$ cat src/rtl/bnn_pkg.sv
// Shared constants and FSM state type for the BPU accumulate/binarize block.
package bnn_pkg;
   localparam int NUM_BPU   = 8;
   localparam int BPU_OUT_W = 7;
   localparam int ACC_W     = 12;

   typedef enum logic [1:0] {
      ST_ACC = 2'd0,
      ST_BIN = 2'd1,
      ST_OUT = 2'd2
   } acc_state_e;
endpackage

$ cat src/rtl/bpu_acc_bin_if.sv
// Partial-sum input, threshold write port and binarized output handshake.
interface bpu_acc_bin_if #(
   parameter int NUM_BPU = bnn_pkg::NUM_BPU,
   parameter int ACC_W   = bnn_pkg::ACC_W
);
   import bnn_pkg::*;
   localparam int IDX_W = $clog2(NUM_BPU);

   logic [NUM_BPU-1:0][BPU_OUT_W-1:0] bpu_out;
   logic                              in_valid;
   logic                              in_last;
   logic                              in_ready;
   logic                              thr_wr;
   logic [IDX_W-1:0]                  thr_idx;
   logic [ACC_W-1:0]                  thr_data;
   logic                              out_valid;
   logic                              out_ready;
   logic [NUM_BPU-1:0]                out_bits;

   modport master (
      output bpu_out, in_valid, in_last, thr_wr, thr_idx, thr_data, out_ready,
      input  in_ready, out_valid, out_bits
   );

   modport slave (
      input  bpu_out, in_valid, in_last, thr_wr, thr_idx, thr_data, out_ready,
      output in_ready, out_valid, out_bits
   );
endinterface

$ cat src/rtl/bpu_lane_acc.sv
// One lane: saturating signed accumulator, threshold register and >= compare.
module bpu_lane_acc #(
   parameter int ACC_W = bnn_pkg::ACC_W
) (
   input  logic                            clk_bpug,
   input  logic                            rst,
   input  logic                            acc_en_i,
   input  logic                            acc_clr_i,
   input  logic [bnn_pkg::BPU_OUT_W-1:0]   part_i,
   input  logic                            thr_we_i,
   input  logic [ACC_W-1:0]                thr_data_i,
   output logic                            bit_o
);
   import bnn_pkg::*;
   localparam int PW = BPU_OUT_W;
   localparam logic signed [ACC_W-1:0] ACC_MAX = {1'b0, {(ACC_W-1){1'b1}}};
   localparam logic signed [ACC_W-1:0] ACC_MIN = {1'b1, {(ACC_W-1){1'b0}}};

   logic signed [ACC_W-1:0] acc_q, acc_d, thr_q;
   logic        [ACC_W:0]   sum;
   logic                    ovf;

   // One guard bit: overflow shows up as disagreement between the top two bits.
   assign sum = {acc_q[ACC_W-1], acc_q} + {{(ACC_W+1-PW){part_i[PW-1]}}, part_i};
   assign ovf = sum[ACC_W] ^ sum[ACC_W-1];

   always_comb begin
      acc_d = acc_q;
      if (acc_clr_i) begin
         acc_d = '0;
      end else if (acc_en_i) begin
         if (ovf) acc_d = sum[ACC_W] ? ACC_MIN : ACC_MAX;
         else     acc_d = sum[ACC_W-1:0];
      end
   end

   always_ff @(posedge clk_bpug) begin
      if (rst) begin
         acc_q <= '0;
         thr_q <= '0;
      end else begin
         acc_q <= acc_d;
         if (thr_we_i) thr_q <= thr_data_i;
      end
   end

   assign bit_o = (acc_q >= thr_q);
endmodule

$ cat src/rtl/bpu_acc_bin.sv
// Accumulate per-lane partial sums, binarize against thresholds, hand out one bit per lane.
// Define BPU_POOL_EN to OR four consecutive pixels (2x2 max pool) into each output.
module bpu_acc_bin #(
   parameter int NUM_BPU = bnn_pkg::NUM_BPU,
   parameter int ACC_W   = bnn_pkg::ACC_W
) (
   input  logic          clk_bpug,
   input  logic          rst,
   bpu_acc_bin_if.slave  bus
);
   import bnn_pkg::*;
   localparam int IDX_W = $clog2(NUM_BPU);

   acc_state_e         state_q, state_d;
   logic [NUM_BPU-1:0] out_bits_q, out_bits_d;
   logic [NUM_BPU-1:0] bin_bits;
   logic               acc_en, acc_clr;

   assign acc_en  = (state_q == ST_ACC) && bus.in_valid;
   assign acc_clr = (state_q == ST_BIN);

   generate
      for (genvar gi = 0; gi < NUM_BPU; gi++) begin : g_lane
         bpu_lane_acc #(.ACC_W(ACC_W)) u_lane (
            .clk_bpug   (clk_bpug),
            .rst        (rst),
            .acc_en_i   (acc_en),
            .acc_clr_i  (acc_clr),
            .part_i     (bus.bpu_out[gi]),
            .thr_we_i   (bus.thr_wr && (bus.thr_idx == IDX_W'(gi))),
            .thr_data_i (bus.thr_data),
            .bit_o      (bin_bits[gi])
         );
      end
   endgenerate

`ifdef BPU_POOL_EN
   logic [1:0]         pix_cnt_q, pix_cnt_d;
   logic [NUM_BPU-1:0] pool_q, pool_d;
`endif

   always_comb begin
      state_d    = state_q;
      out_bits_d = out_bits_q;
`ifdef BPU_POOL_EN
      pix_cnt_d  = pix_cnt_q;
      pool_d     = pool_q;
`endif
      case (state_q)
         ST_ACC: if (bus.in_valid && bus.in_last) state_d = ST_BIN;
         ST_BIN: begin
`ifdef BPU_POOL_EN
            pix_cnt_d = pix_cnt_q + 2'd1;
            pool_d    = pool_q | bin_bits;
            // Fourth pixel of the window: publish the OR and start a fresh window.
            if (pix_cnt_q == 2'd3) begin
               out_bits_d = pool_q | bin_bits;
               pool_d     = '0;
               state_d    = ST_OUT;
            end else begin
               state_d    = ST_ACC;
            end
`else
            out_bits_d = bin_bits;
            state_d    = ST_OUT;
`endif
         end
         ST_OUT: if (bus.out_ready) state_d = ST_ACC;
         default: state_d = ST_ACC;
      endcase
   end

   always_ff @(posedge clk_bpug) begin
      if (rst) begin
         state_q    <= ST_ACC;
         out_bits_q <= '0;
`ifdef BPU_POOL_EN
         pix_cnt_q  <= '0;
         pool_q     <= '0;
`endif
      end else begin
         state_q    <= state_d;
         out_bits_q <= out_bits_d;
`ifdef BPU_POOL_EN
         pix_cnt_q  <= pix_cnt_d;
         pool_q     <= pool_d;
`endif
      end
   end

   assign bus.in_ready  = (state_q == ST_ACC);
   assign bus.out_valid = (state_q == ST_OUT);
   assign bus.out_bits  = out_bits_q;
endmodule

$ cat src/flat_wrapper.sv
// flat-port wrapper written by rule: the top's interface ports become plain ports
module bpu_acc_bin_flat import bnn_pkg::*;
#(
   parameter int NUM_BPU = bnn_pkg::NUM_BPU,
   parameter int ACC_W   = bnn_pkg::ACC_W
)
  (clk_bpug, rst, bus_bpu_out, bus_in_valid, bus_in_last, bus_thr_wr, bus_thr_idx, bus_thr_data, bus_out_ready, bus_in_ready, bus_out_valid, bus_out_bits);
  bpu_acc_bin_if #(.NUM_BPU(NUM_BPU), .ACC_W(ACC_W)) bus_i ();
  input  logic clk_bpug;
  input  logic rst;
  input wire logic [$bits(bus_i.bpu_out)-1:0] bus_bpu_out;
  input wire logic [$bits(bus_i.in_valid)-1:0] bus_in_valid;
  input wire logic [$bits(bus_i.in_last)-1:0] bus_in_last;
  input wire logic [$bits(bus_i.thr_wr)-1:0] bus_thr_wr;
  input wire logic [$bits(bus_i.thr_idx)-1:0] bus_thr_idx;
  input wire logic [$bits(bus_i.thr_data)-1:0] bus_thr_data;
  input wire logic [$bits(bus_i.out_ready)-1:0] bus_out_ready;
  output wire logic [$bits(bus_i.in_ready)-1:0] bus_in_ready;
  output wire logic [$bits(bus_i.out_valid)-1:0] bus_out_valid;
  output wire logic [$bits(bus_i.out_bits)-1:0] bus_out_bits;
  assign bus_i.bpu_out = bus_bpu_out;
  assign bus_i.in_valid = bus_in_valid;
  assign bus_i.in_last = bus_in_last;
  assign bus_i.thr_wr = bus_thr_wr;
  assign bus_i.thr_idx = bus_thr_idx;
  assign bus_i.thr_data = bus_thr_data;
  assign bus_i.out_ready = bus_out_ready;
  assign bus_in_ready = bus_i.in_ready;
  assign bus_out_valid = bus_i.out_valid;
  assign bus_out_bits = bus_i.out_bits;
  bpu_acc_bin #(.NUM_BPU(NUM_BPU), .ACC_W(ACC_W)) u_core (.clk_bpug(clk_bpug), .rst(rst), .bus(bus_i));
endmodule
$ cat config.mk
export PLATFORM = asap7
export DESIGN_NAME = bpu_acc_bin_flat
export DESIGN_NICKNAME = d
export VERILOG_FILES = /design/src/rtl/bnn_pkg.sv /design/src/rtl/bpu_acc_bin_if.sv /design/src/rtl/bpu_lane_acc.sv /design/src/rtl/bpu_acc_bin.sv /design/src/flat_wrapper.sv
export SDC_FILE = /design/constraint.sdc
export NUM_CORES = 1
export LEC_CHECK = 0
export BUFFER_PORTS_ARGS = -buffer_cell BUFx4_ASAP7_75t_R
export CAP_MARGIN = 10
export CORE_MARGIN = 1
export CORE_UTILIZATION = 35
export CORNER = BC
export CTS_BUF_LIST = BUFx16f_ASAP7_75t_R
export CTS_CLUSTER_SIZE = 25
export DETAILED_ROUTE_END_ITERATION = 8
export SLEW_MARGIN = 20
export SYNTH_ARGS = -nofsm -noshare
export SYNTH_HDL_FRONTEND = slang
export SYNTH_HIERARCHICAL = 1
export SYNTH_MINIMUM_KEEP_SIZE = 0
export SYNTH_SLANG_ARGS = --single-unit
$ cat constraint.sdc
# times in ps, capacitances in fF
create_clock -name clk_bpug -period 520 [get_ports clk_bpug]
set_clock_uncertainty 5 [all_clocks]
set_input_delay 104 -clock clk_bpug [delete_from_list [all_inputs] [get_ports clk_bpug]]
set_output_delay 104 -clock clk_bpug [all_outputs]
set_load 1 [all_outputs]
# Yosys cells after proc, flatten, opt, wreduce, memory -nomap -nowiden
# Index checks and enable logic that the tools add are counted.
# op_classes
addsub	8
order_cmp	8
n_eq_ne	11
muxes	19
n_bitwise	8
reduce_logical	14
# ops
cell	count
2-to-1 mux 12 bit	16
adder 12 x 7 -> 13 bit	8
>= comparator 12 bit	8
== test 3 bit, second input constant	4
logical AND 1 bit	10
XOR 1 bit	8
== test 3 x 2 -> 1 bit, second input constant	2
one-hot mux 2 bit (3 select lines)	1
2-to-1 mux 2 bit	2
== test 3 x 1 -> 1 bit, second input constant	1
zero test 3 bit	1
== test 2 x 1 -> 1 bit, second input constant	1
== test 2 bit, second input constant	1
zero test 2 bit	1
!= test 2 x 1 -> 1 bit, second input constant	1
!= test 2 bit, second input constant	1
AND reduction 2 bit	1
OR reduction 2 bit	1
# totals
reg_bits	202
input_bits	77
out_inout_bits	10

# Logic depth before layout (Yosys ltp)
# Gate-level depths: netlist (run 1).
# depth
ltp_word	3
mapped_depth	14

# Modules after synthesis
# Netlist (run 1), hierarchy kept.
# by_module_without_submodules
mod	n_inst	cells_each	area_per_inst_um2	seq_area_each_um2
bpu_lane_acc	8	232	28.300	6.998
bpu_acc_bin	1	57	7.100	2.916

# Worst setup path before layout (run 1)
# No wires, ideal clock.
# synth_timing
path_kind	input port to flip-flop
start	input port bus_bpu_out[6]
end	register u_core.g_lane[0].u_lane.acc_q[9]
setup_ps	15.2
arrival_time_ps	385.2
required_time_ps	499.8
setup_slack_ps	114.6
path_stages	13
path_buffers	1
cell_sequence	BUFx3 > AND2x2 > OA21x2 > NAND3x1 > AND2x2 > OR4x1 > AOI22x1 > FAx1 > NOR2x1 > NAND2x1 > OA21x2 > OR3x1 > OAI21x1
# synth_via
elab_chain_len	3
elab_cells_between_ends	4
cone_classes	1 x add/sub; 2 x mux; 1 x bitwise
# synth_lines
element	line_no	rtl
start, declared	flat_wrapper.sv:11	input wire logic [$bits(bus_i.bpu_out)-1:0] bus_bpu_out;
adder 12 x 7 -> 13 bit (*)	bpu_lane_acc.sv:24	assign sum = {acc_q[ACC_W-1], acc_q} + {{(ACC_W+1-PW){part_i[PW-1]}}, part_i};
2-to-1 mux 12 bit or XOR 1 bit (tied branches)	bpu_lane_acc.sv:32, bpu_lane_acc.sv:25	
2-to-1 mux 12 bit (*)	bpu_lane_acc.sv:32	if (ovf) acc_d = sum[ACC_W] ? ACC_MIN : ACC_MAX;
end signal, assigned	bpu_lane_acc.sv:39	acc_q <= '0;
end signal, assigned	bpu_lane_acc.sv:42	acc_q <= acc_d;
end, declared	bpu_lane_acc.sv:19	logic signed [ACC_W-1:0] acc_q, acc_d, thr_q;
# Every way passes the cells marked *; elsewhere a longest branch is shown, timed or not.
# A chain may end at the register's enable or synchronous reset.

# Worst setup path after layout (run 1)
# layout_timing
start	input port bus_bpu_out[13]
end	register u_core.g_lane[1].u_lane.acc_q[9]
# layout_via
elab_chain_len	3
elab_cells_between_ends	4
cone_classes	1 x add/sub; 2 x mux; 1 x bitwise
# layout_lines
element	line_no
adder 12 x 7 -> 13 bit (*)	bpu_lane_acc.sv:24
2-to-1 mux 12 bit or XOR 1 bit (tied branches)	bpu_lane_acc.sv:32, bpu_lane_acc.sv:25
2-to-1 mux 12 bit (*)	bpu_lane_acc.sv:32
end signal, assigned	bpu_lane_acc.sv:39
end signal, assigned	bpu_lane_acc.sv:42
end, declared	bpu_lane_acc.sv:19
# Marks and branches as above.

==> results of run 1 <==
## sequential cells by signal, indices dropped and copies added, names as in the netlist
name,flops
u_core/g_lane.u_lane/thr_q,96
u_core/state_q,2
u_core/g_lane.u_lane/acc_q,96
u_core/bus.out_bits,8
## kinds of logic after synthesis
| family | after synthesis | share of synthesized area (%) |
|---|---|---|
| AO/OA/AOI/OAI | 585 | 29.5 |
| XOR/XNOR | 80 | 5.49 |
| adder cells (fa/ha/maj) | 56 | 3.65 |
| buffers and inverters | 278 | 7.37 |
| flip-flops | 202 | 25.2 |
| AND/OR/NAND/NOR | 712 | 28.8 |
## worst max-delay path, stage by stage
cell and delay [ps]:
BUFx4 22, INVx2 22, AOI22x1 18, OA21x2 21, NAND3x1 15, AND2x2 22
OR4x1 28, AOI22x1 14, FAx1 61, NOR2x1 30, NAND2x1 28, OA21x2 21
OR3x1 23, OAI21x1 7
## final timing paths
kind,to,slack [ps],startpoint
worst max-delay path,u_core/g_lane[1].u_lane/acc_q[9],115,bus_bpu_out[13]
worst min-delay path,u_core/g_lane[3].u_lane/thr_q[0],43,u_core/g_lane[3].u_lane/thr_q[0]
worst max register to register,u_core/g_lane[5].u_lane/acc_q[9],127,u_core/g_lane[5].u_lane/acc_q[6]
worst min register to register,u_core/g_lane[3].u_lane/thr_q[0],43,u_core/g_lane[3].u_lane/thr_q[0]
## per-stage QoR
step                worst slack [ps]  std cells  hold slack [ps]  total power (uW)
detailed placement              61.8       2149             42.0              1730
finish                           115       2169             42.8              2170
CTS                              122       2169             42.7              2170
floorplan                        115       1913             40.2              1620
global placement                65.8       2149             42.0              1720
global route                     102       2169             44.5              2230
## layout by cell type (no fill, tap or decap), drive strengths merged, types with 32 or more instances in the layout
cell / instances
OR4: 32
DFFHQN: 202
MAJ: 40
OAI21: 56
OA21: 232
OR2: 48
AND3: 87
NAND2: 192
AO21: 32
INV: 188
XNOR2: 72
BUF: 108
OR3: 48
AND2: 99
NOR2: 139
AO22: 49
OA211: 80
AOI21: 40
NAND3: 32
## metal layers
layer  wire (um)  GRT usage, %
M7             0             0
M6             0             0
M5           127          1.33
M4           302          1.39
M3          2440          15.6
M2          2150          18.5
## layout make-up
type / instances / area [um^2] / area share (%)
timing repair buffer: 95 / 9.68 / 3.92
clock inverter: 7 / 0.496 / 0.201
tap: 238 / 6.94 / 2.81
multi-input combinational: 1433 / 157 / 63.8
sequential: 202 / 58.9 / 23.9
clock buffer: 13 / 4.17 / 1.69
inverter: 181 / 9.26 / 3.75
## report_power, final
| part | switching [uW] | internal [uW] |
|---|---|---|
| registers | 110 | 675 |
| clock network | 223 | 236 |
| logic | 440 | 484 |
==> metrics.md, run 1 <==
| Metric | Value |
|---|---|
| Run status | `complete, no violations` |
| Fillers | `between 3000 and 4000` |
| CTS tree | `done` |
| Synth-to-layout area growth | `5.71%` |
| Vias | `16600` |
| Post-CTS setup buffer count | `0` |
| Final Max Slew Viols | `0` |
| Number of global-route vias before repair | `15300` |
| Async SR Flop Fraction | `0%` |
| Post-synthesis sequential area ratio | `25.2%` |
| Htree depth | `1` |
| Cell taking the most area after synthesis | `DFFHQNx1` |
| Setup crit end kind | `flop` |
| Post-layout instance area | `247 um^2` |
| Largest net degree at the start of global routing | `75` |
| Post-CTS Hold Fix Bufs | `0` |
| Port bufs | `86` |
| Post-route clock period utilization | `between 70 and 80%` |
| Layout cell share with drive strength beyond 1 | `around two fifths` |
| Nets | `just over 2000` |
| Synth area leaders | `DFFHQNx1, OA21x2, NAND2x1, NOR2x1, XNOR2x2` |
| Worst slew margin | `33.1%` |
| Final setup fails | `0` |
| VDD IR max | `3540 uV` |
| Syn avg cell area | `between 0.1 and 0.15 um^2` |
| Vias per inst | `7.66` |
| Total Wirelength | `5020 um` |
| CTS Buf Count | `13` |
| Hold Crit Class | `flop to flop` |
| Mapped Area | `between 200 and 250 um^2` |
| Post_cts resized | `0` |
| Max Freq | `2.47 GHz` |
| Crit path arrival time | `442 ps` |
| Std cell rows | `95` |
| P_leak | `between 0.15 and 0.2 uW` |
| Drt first pass iters | `4` |
| Synth Register Bits | `202` |
| Crit-path max FO | `11` |
| Critical path startpoint category | `input port` |
| Hold Fails Final Rpt | `0` |
| Min Tclk post-route | `405 ps` |
| Synth Instances | `1913` |
| Placed cell area | `242 um^2` |
| Yosys warns | `41` |
| Clock Tree Root | `BUFx16f` |
| Clk pin slew, worst setup/hold paths | `14 ps` |
| Clk buf depth | `3` |
| Core Area | `661 um^2` |
| Final ANT Viol Nets | `0` |
| # DRC | `0` |
| Post-synth top area share | `25.2%` |
| TNS Setup | `0 ps` |
| Worst-margin pin slew | `214 ps` |
| GPL Wtd Cong | `approximately 0.6` |
| Remaining Overflow, GRT | `0` |
| GRT Resource Usage Total | `7.60%` |
| Synth top cells by count | `OA21x2, DFFHQNx1, NAND2x1` |
| Clock sinks | `202` |
| Antenna fix cells | `0` |
| I/O pin count | `87` |
| Synth Flop Type | `DFFHQNx1` |
| Die area | `between 700 and 800 um^2` |
| Req. time, crit path | `557 ps` |
| RSZ-0062 raised after global routing | `no` |
| Net Count, Synth | `2006` |
| R2R depth | `13` |
| Drt wl/cell | `2.32 um` |
| Hold depth | `2` |
| Max-cap violations | `0` |
| Cell variety after synth | `42` |
| Die Span X | `27.8 um` |
| Initial DRC count | `352` |
| First-pass GRT wire length | `7770 um` |
| Final cell utilization of the core | `37.4%` |
| Skew-Pair Late Insertion Delay | `55 ps` |
| Die H | `27.8 um` |
| Starting Density | `35.3%` |
| Most common cell in the netlist | `OA21x2` |
| Crit path kind | `input port to flop` |
| Pwr dens | `8790 nW/um^2` |
| Post-detail-place hpwl | `3760 um` |
Note: power is estimated with default switching activity, not from simulation.
==> inputs of run 2 (changes only) <==
clock period = 390 ps   (was 520 ps; I/O delays follow)
==> metrics.md, run 2 (synthesized netlist as in run 1, its figures left out) <==
| Metric | Value |
|---|---|
| Clk buf depth | `3 (unchanged)` |
| Power Internal | `2000 uW (+43%)` |
| P_sw | `1070 uW (+38%)` |
| R2R Path Start | `u_core/g_lane[2].u_lane/acc_q[3]` |
| TNS Setup | `0 ps (unchanged)` |
| Clk pin slew, worst setup/hold paths | `13 ps (about the same)` |
| Pwr dens | `11900 nW/um^2 (+35%)` |
| Switching Fraction | `34.8% (-0.83 points)` |
| Port bufs | `86 (unchanged)` |
| Crit-path max FO | `6 (-5)` |
| DP Worst Slack | `-3.06 ps (-64.8 ps)` |
| First-pass GRT wire length | `8060 um (+3.7%)` |
| Post-layout instance area | `258 um^2 (+4.5%)` |
| Post-CTS setup buffer count | `0 (unchanged)` |
| Clock sinks | `202 (unchanged)` |
| Most used cell, CP | `AND2x2` |
| Worst path cell trace | `XNOR2x2 -> AND2x2 -> OA21x2 -> NAND3x1 -> AND2x2 -> OR4x1 -> AOI22x1 -> FAx1 -> NAND2x1 -> AND2x2 -> AND5x1 -> AO221x2` |
| Req. time, crit path | `430 ps (-127 ps)` |
| Drt first pass iters | `4 (unchanged)` |
| Hold Fails Final Rpt | `0 (unchanged)` |
| Largest net degree at the start of global routing | `53 (-29%)` |
| GPL Wtd Cong | `0.569 (-3.1%)` |
| RSZ-0062 raised after global routing | `no` |
| Number of global-route vias before repair | `16000 (+4.4%)` |
| Die H | `27.8 um (unchanged)` |
| Final setup fails | `0 (unchanged)` |
| Max Freq | `2.83 GHz` |
| Min Tclk post-route | `around 350 ps` |
| Post-detail-place hpwl | `3870 um (+3.0%)` |
| CTS tree | `done` |
| I/O pin count | `87 (unchanged)` |
| Slowest stage cell, crit path | `FAx1` |
| Skew-Pair Late Insertion Delay | `55 ps (about the same)` |
| Total Wirelength | `5160 um (+2.8%)` |
| Die area | `774 um^2 (unchanged)` |
| Placed cell area | `252 um^2 (+4.1%)` |
| Final Max Slew Viols | `0 (unchanged)` |
| Clock Tree Root | `BUFx16f` |
| Post-route clock period utilization | `between 90 and 100%` |
| Nets | `2131 (+5.5%)` |
| CTS Buf Count | `14 (+1)` |
| Std cell rows | `95 (unchanged)` |
| Die Span X | `27.8 um (unchanged)` |
| Max-cap violations | `0 (unchanged)` |
| Initial DRC count | `348 (-1.1%)` |
| Layout cell share with drive strength beyond 1 | `44.8% (+3.3 points)` |
| GRT Resource Usage Total | `7.85% (+0.25 points)` |
| Crit path arrival time | `393 ps (-48 ps)` |
| VDD IR max | `5170 uV (+46%)` |
| Starting Density | `35.3% (unchanged)` |
| Synth-to-layout area growth | `10.5%` |
| Critical path origin | `u_core/g_lane[2].u_lane/acc_q[3]` |
| Commonest non-fill, non-tap cell in the layout | `OA21x2` |
| Post-CTS Hold Fix Bufs | `0 (unchanged)` |
| Setup crit end kind | `flop` |
| Htree depth | `1 (unchanged)` |
| Vias per inst | `7.51 (-1.9%)` |
| Vias | `17200 (+3.3%)` |
| Most frequent cells in the layout | `OA21x2, DFFHQNx1, NAND2x1, NOR2x1, INVx1` |
| Worst slew margin | `50.0% (+17 points)` |
| Setup ws final | `36.6 ps (-78.7 ps)` |
| Combinational power share | `43.6% (+1.0 points)` |
| Family with the most delay on the worst path | `simple AND/OR/NAND/NOR gates` |
| Post_cts resized | `0 (unchanged)` |
| Run status | `complete, no violations` |
| Crit path kind | `flop to flop` |
| Critical path startpoint category | `flop` |
| Max stage delay on crit path | `63 ps (about the same)` |
| Worst Path Buf+Inv | `0 (-2)` |
| Clock power frac | `22.9% (+1.7 points)` |
| Drt wl/cell | `2.26 um (-2.4%)` |
| Worst-margin pin slew | `160 ps (-54.2 ps)` |
| Hold Crit Class | `input port to flop` |
| Final ANT Viol Nets | `0 (unchanged)` |
| P_leak | `0.178 uW (+6.8%)` |
| Remaining Overflow, GRT | `0 (unchanged)` |
| Flop pwr share | `33.6% (-2.6 points)` |
| Hold_sp | `bus_in_last` |
| Antenna fix cells | `0 (unchanged)` |
| # DRC | `0 (unchanged)` |
| Core Area | `661 um^2 (unchanged)` |
-- run 2: cell count changes in the layout (fill, tap and decap cells not counted) --
| cell | delta |
|---|---|
| INVx1 | -1 |
| INVx6 | -1 |
| BUFx6f | +3 |
| BUFx3 | +108 |
| INVx3 | +1 |
| BUFx16f | +3 |
| CKINVDCx5p33 | +1 |
| INVx2 | +1 |
-- run 2: through the flow --
stage                     util [%]  instances  hold slack (ps)  power [uW]
after floorplan                  -       1913             40.2        2160
after global placement        38.1       2260             41.6        2370
after detailed placement      38.1       2260             41.5        2390
after CTS                     39.0       2284             32.4        3080
after global routing          39.0       2284             34.1        3160
final                         39.0       2284             37.2        3070
-- run 2: worst paths after layout --
| path | endpoint | slack [ps] | cells after the start |
|---|---|---|---|
| max | u_core/g_lane[2].u_lane/acc_q[8] | 37 | 12 |
| min | u_core/state_q[0] | 37 | 2 |
| max reg2reg | u_core/g_lane[2].u_lane/acc_q[8] | 37 | 12 |
| min reg2reg | u_core/g_lane[6].u_lane/thr_q[0] | 42 | 2 |
-- run 2: area by class of cell --
type / instances / area (um^2)
Sequential cell: 202 / 58.9
Timing Repair Buffer: 206 / 19.6
Clock inverter: 8 / 0.787
Multi-Input combinational cell: 1433 / 157
Inverter: 181 / 9.26
Clock buffer: 16 / 5.13
Tap cell: 238 / 6.94
Fill cell: 3198 / 403
-- run 2: worst reg2reg max path, delay by kind of cell, from the launching register on --
family | cells | stage delay (ps)
AO/OA/AOI/OAI | 3 | 49
flip-flops | 1 | 53
XOR/XNOR | 1 | 27
AND/OR/NAND/NOR | 7 | 149
adder cells (fa/ha/maj) | 1 | 63
-- run 2: metal layers --
metal	vias to the layer above	wire [um]	track usage, %
M6	0	0	0
M2	9629	2210	19.0
M7	-	0	0
M4	75	277	1.32
M5	0	125	1.22
M1	6877	-	-
M3	582	2550	16.4
-- run 2: power by group through the flow --
stage	Combinational, uW	Clock [uW]	Sequential, uW
6_report	1340	702	1030
5_1_grt	1390	731	1040
4_1_cts	1340	710	1030
3_5_place_dp	1330	0	1060
3_3_place_gp	1320	0	1050
2_1_floorplan	1160	0	1010
==> inputs of run 3 (changes only) <==
PLACE_DENSITY = 0.55   (was not set)
SKIP_CTS_REPAIR_TIMING = 1   (was not set)
==> metrics.md, run 3 (synthesized netlist as in run 1, its figures left out) <==
| Metric | Value |
|---|---|
| Skew-Pair Late Insertion Delay | `54 ps (about the same)` |
| Synth-to-layout area growth | `10.4% (about the same)` |
| Final setup fails | `0 (unchanged)` |
| M2 Use GR | `19.2% (+0.15 points)` |
| Initial DRC count | `354 (+1.7%)` |
| Global Route M4 Usage | `1.24% (-0.080 points)` |
| Sequential Area | `58.9 um^2 (unchanged)` |
| Max Freq | `2.86 GHz (+1.0%)` |
| Peak-usage layer in the global routing report | `M2` |
| Drt first pass iters | `4 (unchanged)` |
| Post-detail-place hpwl | `3900 um (+0.84%)` |
| Crit-path max FO | `6 (unchanged)` |
| RSZ-0062 raised after global routing | `no` |
| Nets | `2131 (unchanged)` |
| Std cell rows | `95 (unchanged)` |
| Die Span X | `27.8 um (unchanged)` |
| GPL Wtd Cong | `0.574 (+0.83%)` |
| Drt wl/cell | `2.28 um (+0.91%)` |
| CTS Buf Count | `14 (unchanged)` |
| GRT Resource Usage Total | `7.95% (+0.10 points)` |
| Critical path startpoint category | `flop` |
| First-pass GRT wire length | `8080 um (+0.32%)` |
| Crit path arrival time | `390 ps (-3 ps)` |
| Family with the most delay on the worst path | `simple AND/OR/NAND/NOR gates` |
| Final ANT Viol Nets | `0 (unchanged)` |
| CTS tree | `done` |
| Worst slew margin | `48.2% (-1.8 points)` |
| Worst Path Buf+Inv | `0 (unchanged)` |
| Post-route clock period utilization | `89.7% (-0.94 points)` |
| Htree depth | `1 (unchanged)` |
| Die H | `27.8 um (unchanged)` |
| R2r endpoint | `u_core/g_lane[2].u_lane/acc_q[8]` |
| Max-cap violations | `0 (unchanged)` |
| Run status | `complete, no violations` |
| # DRC | `0 (unchanged)` |
| Clk pin slew, worst setup/hold paths | `13 ps (about the same)` |
| Antenna fix cells | `0 (unchanged)` |
| Req. time, crit path | `431 ps (about the same)` |
| Most frequent cells in the layout | `OA21x2, DFFHQNx1, NAND2x1, NOR2x1, INVx1` |
| Vias per inst | `7.43 (-1.1%)` |
| Slowest stage cell, crit path | `FAx1` |
| Die area | `774 um^2 (unchanged)` |
| VDD IR max | `4530 uV (-12%)` |
| R2R depth | `12 (unchanged)` |
| Remaining Overflow, GRT | `0 (unchanged)` |
| Clock Tree Root | `BUFx16f` |
| Most used cell, CP | `AND2x2` |
| Hold Fails Final Rpt | `0 (unchanged)` |
| Flop2flop setup slack | `40 ps (+4 ps)` |
| Starting Density | `35.3% (unchanged)` |
| Area taken by multi-input logic gates | `157 um^2 (unchanged)` |
| Clock sinks | `202 (unchanged)` |
| Hold Crit Class | `input port to flop` |
| Core Area | `661 um^2 (unchanged)` |
| Worst path depth | `12 (unchanged)` |
| Critical path origin | `u_core/g_lane[2].u_lane/acc_q[3]` |
| Layout cell share with drive strength beyond 1 | `44.8% (unchanged)` |
| Commonest non-fill, non-tap cell in the layout | `OA21x2` |
| Min Tclk post-route | `350 ps (-3.65 ps)` |
| I/O pin count | `87 (unchanged)` |
| Fillers | `3290 (+2.9%)` |
| Crit path kind | `flop to flop` |
| Worst path cell trace | `XNOR2x2 -> AND2x2 -> OA21x2 -> NAND3x1 -> AND2x2 -> OR4x1 -> AOI22x1 -> FAx1 -> NAND2x1 -> AND2x2 -> AND5x1 -> AO221x2` |
| R2R Path Start | `u_core/g_lane[2].u_lane/acc_q[3]` |
| Largest net degree at the start of global routing | `55 (+3.8%)` |
| Hold slack | `35.4 ps (-1.74 ps)` |
| Setup crit end kind | `flop` |
| Pwr dens | `11800 nW/um^2 (-0.58%)` |
| Vias | `17000 (-1.1%)` |
| Final cell utilization of the core | `39.0% (about the same)` |
| Worst Setup EP | `u_core/g_lane[2].u_lane/acc_q[8]` |
| P_leak | `0.178 uW (about the same)` |
| Number of global-route vias before repair | `15900 (-0.72%)` |
| Worst-margin pin slew | `166 ps (+5.80 ps)` |
| Grt M3 use | `16.9% (+0.56 points)` |
| Max stage delay on crit path | `61 ps (about the same)` |
| Final Max Slew Viols | `0 (unchanged)` |
| Total Wirelength | `5210 um (+0.91%)` |
| Clk buf depth | `3 (unchanged)` |
| Port bufs | `86 (unchanged)` |
run 3: changes by cell type in the layout (fill, tap and decap cells not counted):
cell	before	now
INVx6	0	2
BUFx16f	16	15
CKINVDCx5p33	1	0
BUFx3	115	111
BUFx6f	5	9
run 3: final cells by class:
class	count	share of cell area, %
flip-flops and latches	202	22.8
clock inverters	9	0.271
clock buffers	15	1.87
well taps	238	2.69
inverters	181	3.59
repair buffers	206	7.68
multi-input cells	1433	61.0
run 3: per-layer routing:
| metal | wire [um] | vias to the layer above |
|---|---|---|
| M1 | - | 6876 |
| M2 | 2280 | 9507 |
| M3 | 2610 | 523 |
| M4 | 228 | 70 |
| M5 | 96 | 0 |
| M6 | 0 | 0 |
| M7 | 0 | - |
run 3: how the worst min path moves through the flow:
stage,from,endpoint,cells past startpoint
after floorplan,u_core/g_lane[0].u_lane/thr_q[0],u_core/g_lane[0].u_lane/thr_q[0],2
after global placement,u_core/g_lane[2].u_lane/thr_q[0],u_core/g_lane[2].u_lane/thr_q[0],2
after detailed placement,u_core/g_lane[1].u_lane/thr_q[0],u_core/g_lane[1].u_lane/thr_q[0],2
after CTS,bus_in_last,u_core/state_q[0],2
after global routing,bus_in_last,u_core/state_q[0],2
final,bus_in_last,u_core/state_q[0],2
run 3: metrics by stage:
stage	instances	area, um^2	total power [uW]	setup TNS [ps]	worst slack, ps
finish	2284	258	3050	0	40.3
global route	2284	258	3150	0	28.3
CTS	2284	258	3060	0	41.3
detailed placement	2260	252	2390	-14.4	-5.49
global placement	2260	252	2380	-0.449	-0.449
floorplan	1913	233	2160	0	10.6
run 3: worst reg2reg max path: cells and delay by family (launching register included):
kind,cells,stage delay [ps]
simple gates,7,148
xor+xnor,1,26
fa+ha+maj,1,62
flops,1,53
compound gates,3,49
run 3: power by group:
group,internal (uW),switching [uW],total (uW)
clock,363,317,680
sequential,901,130,1030
combinational,717,621,1340
total,1980,1070,3050
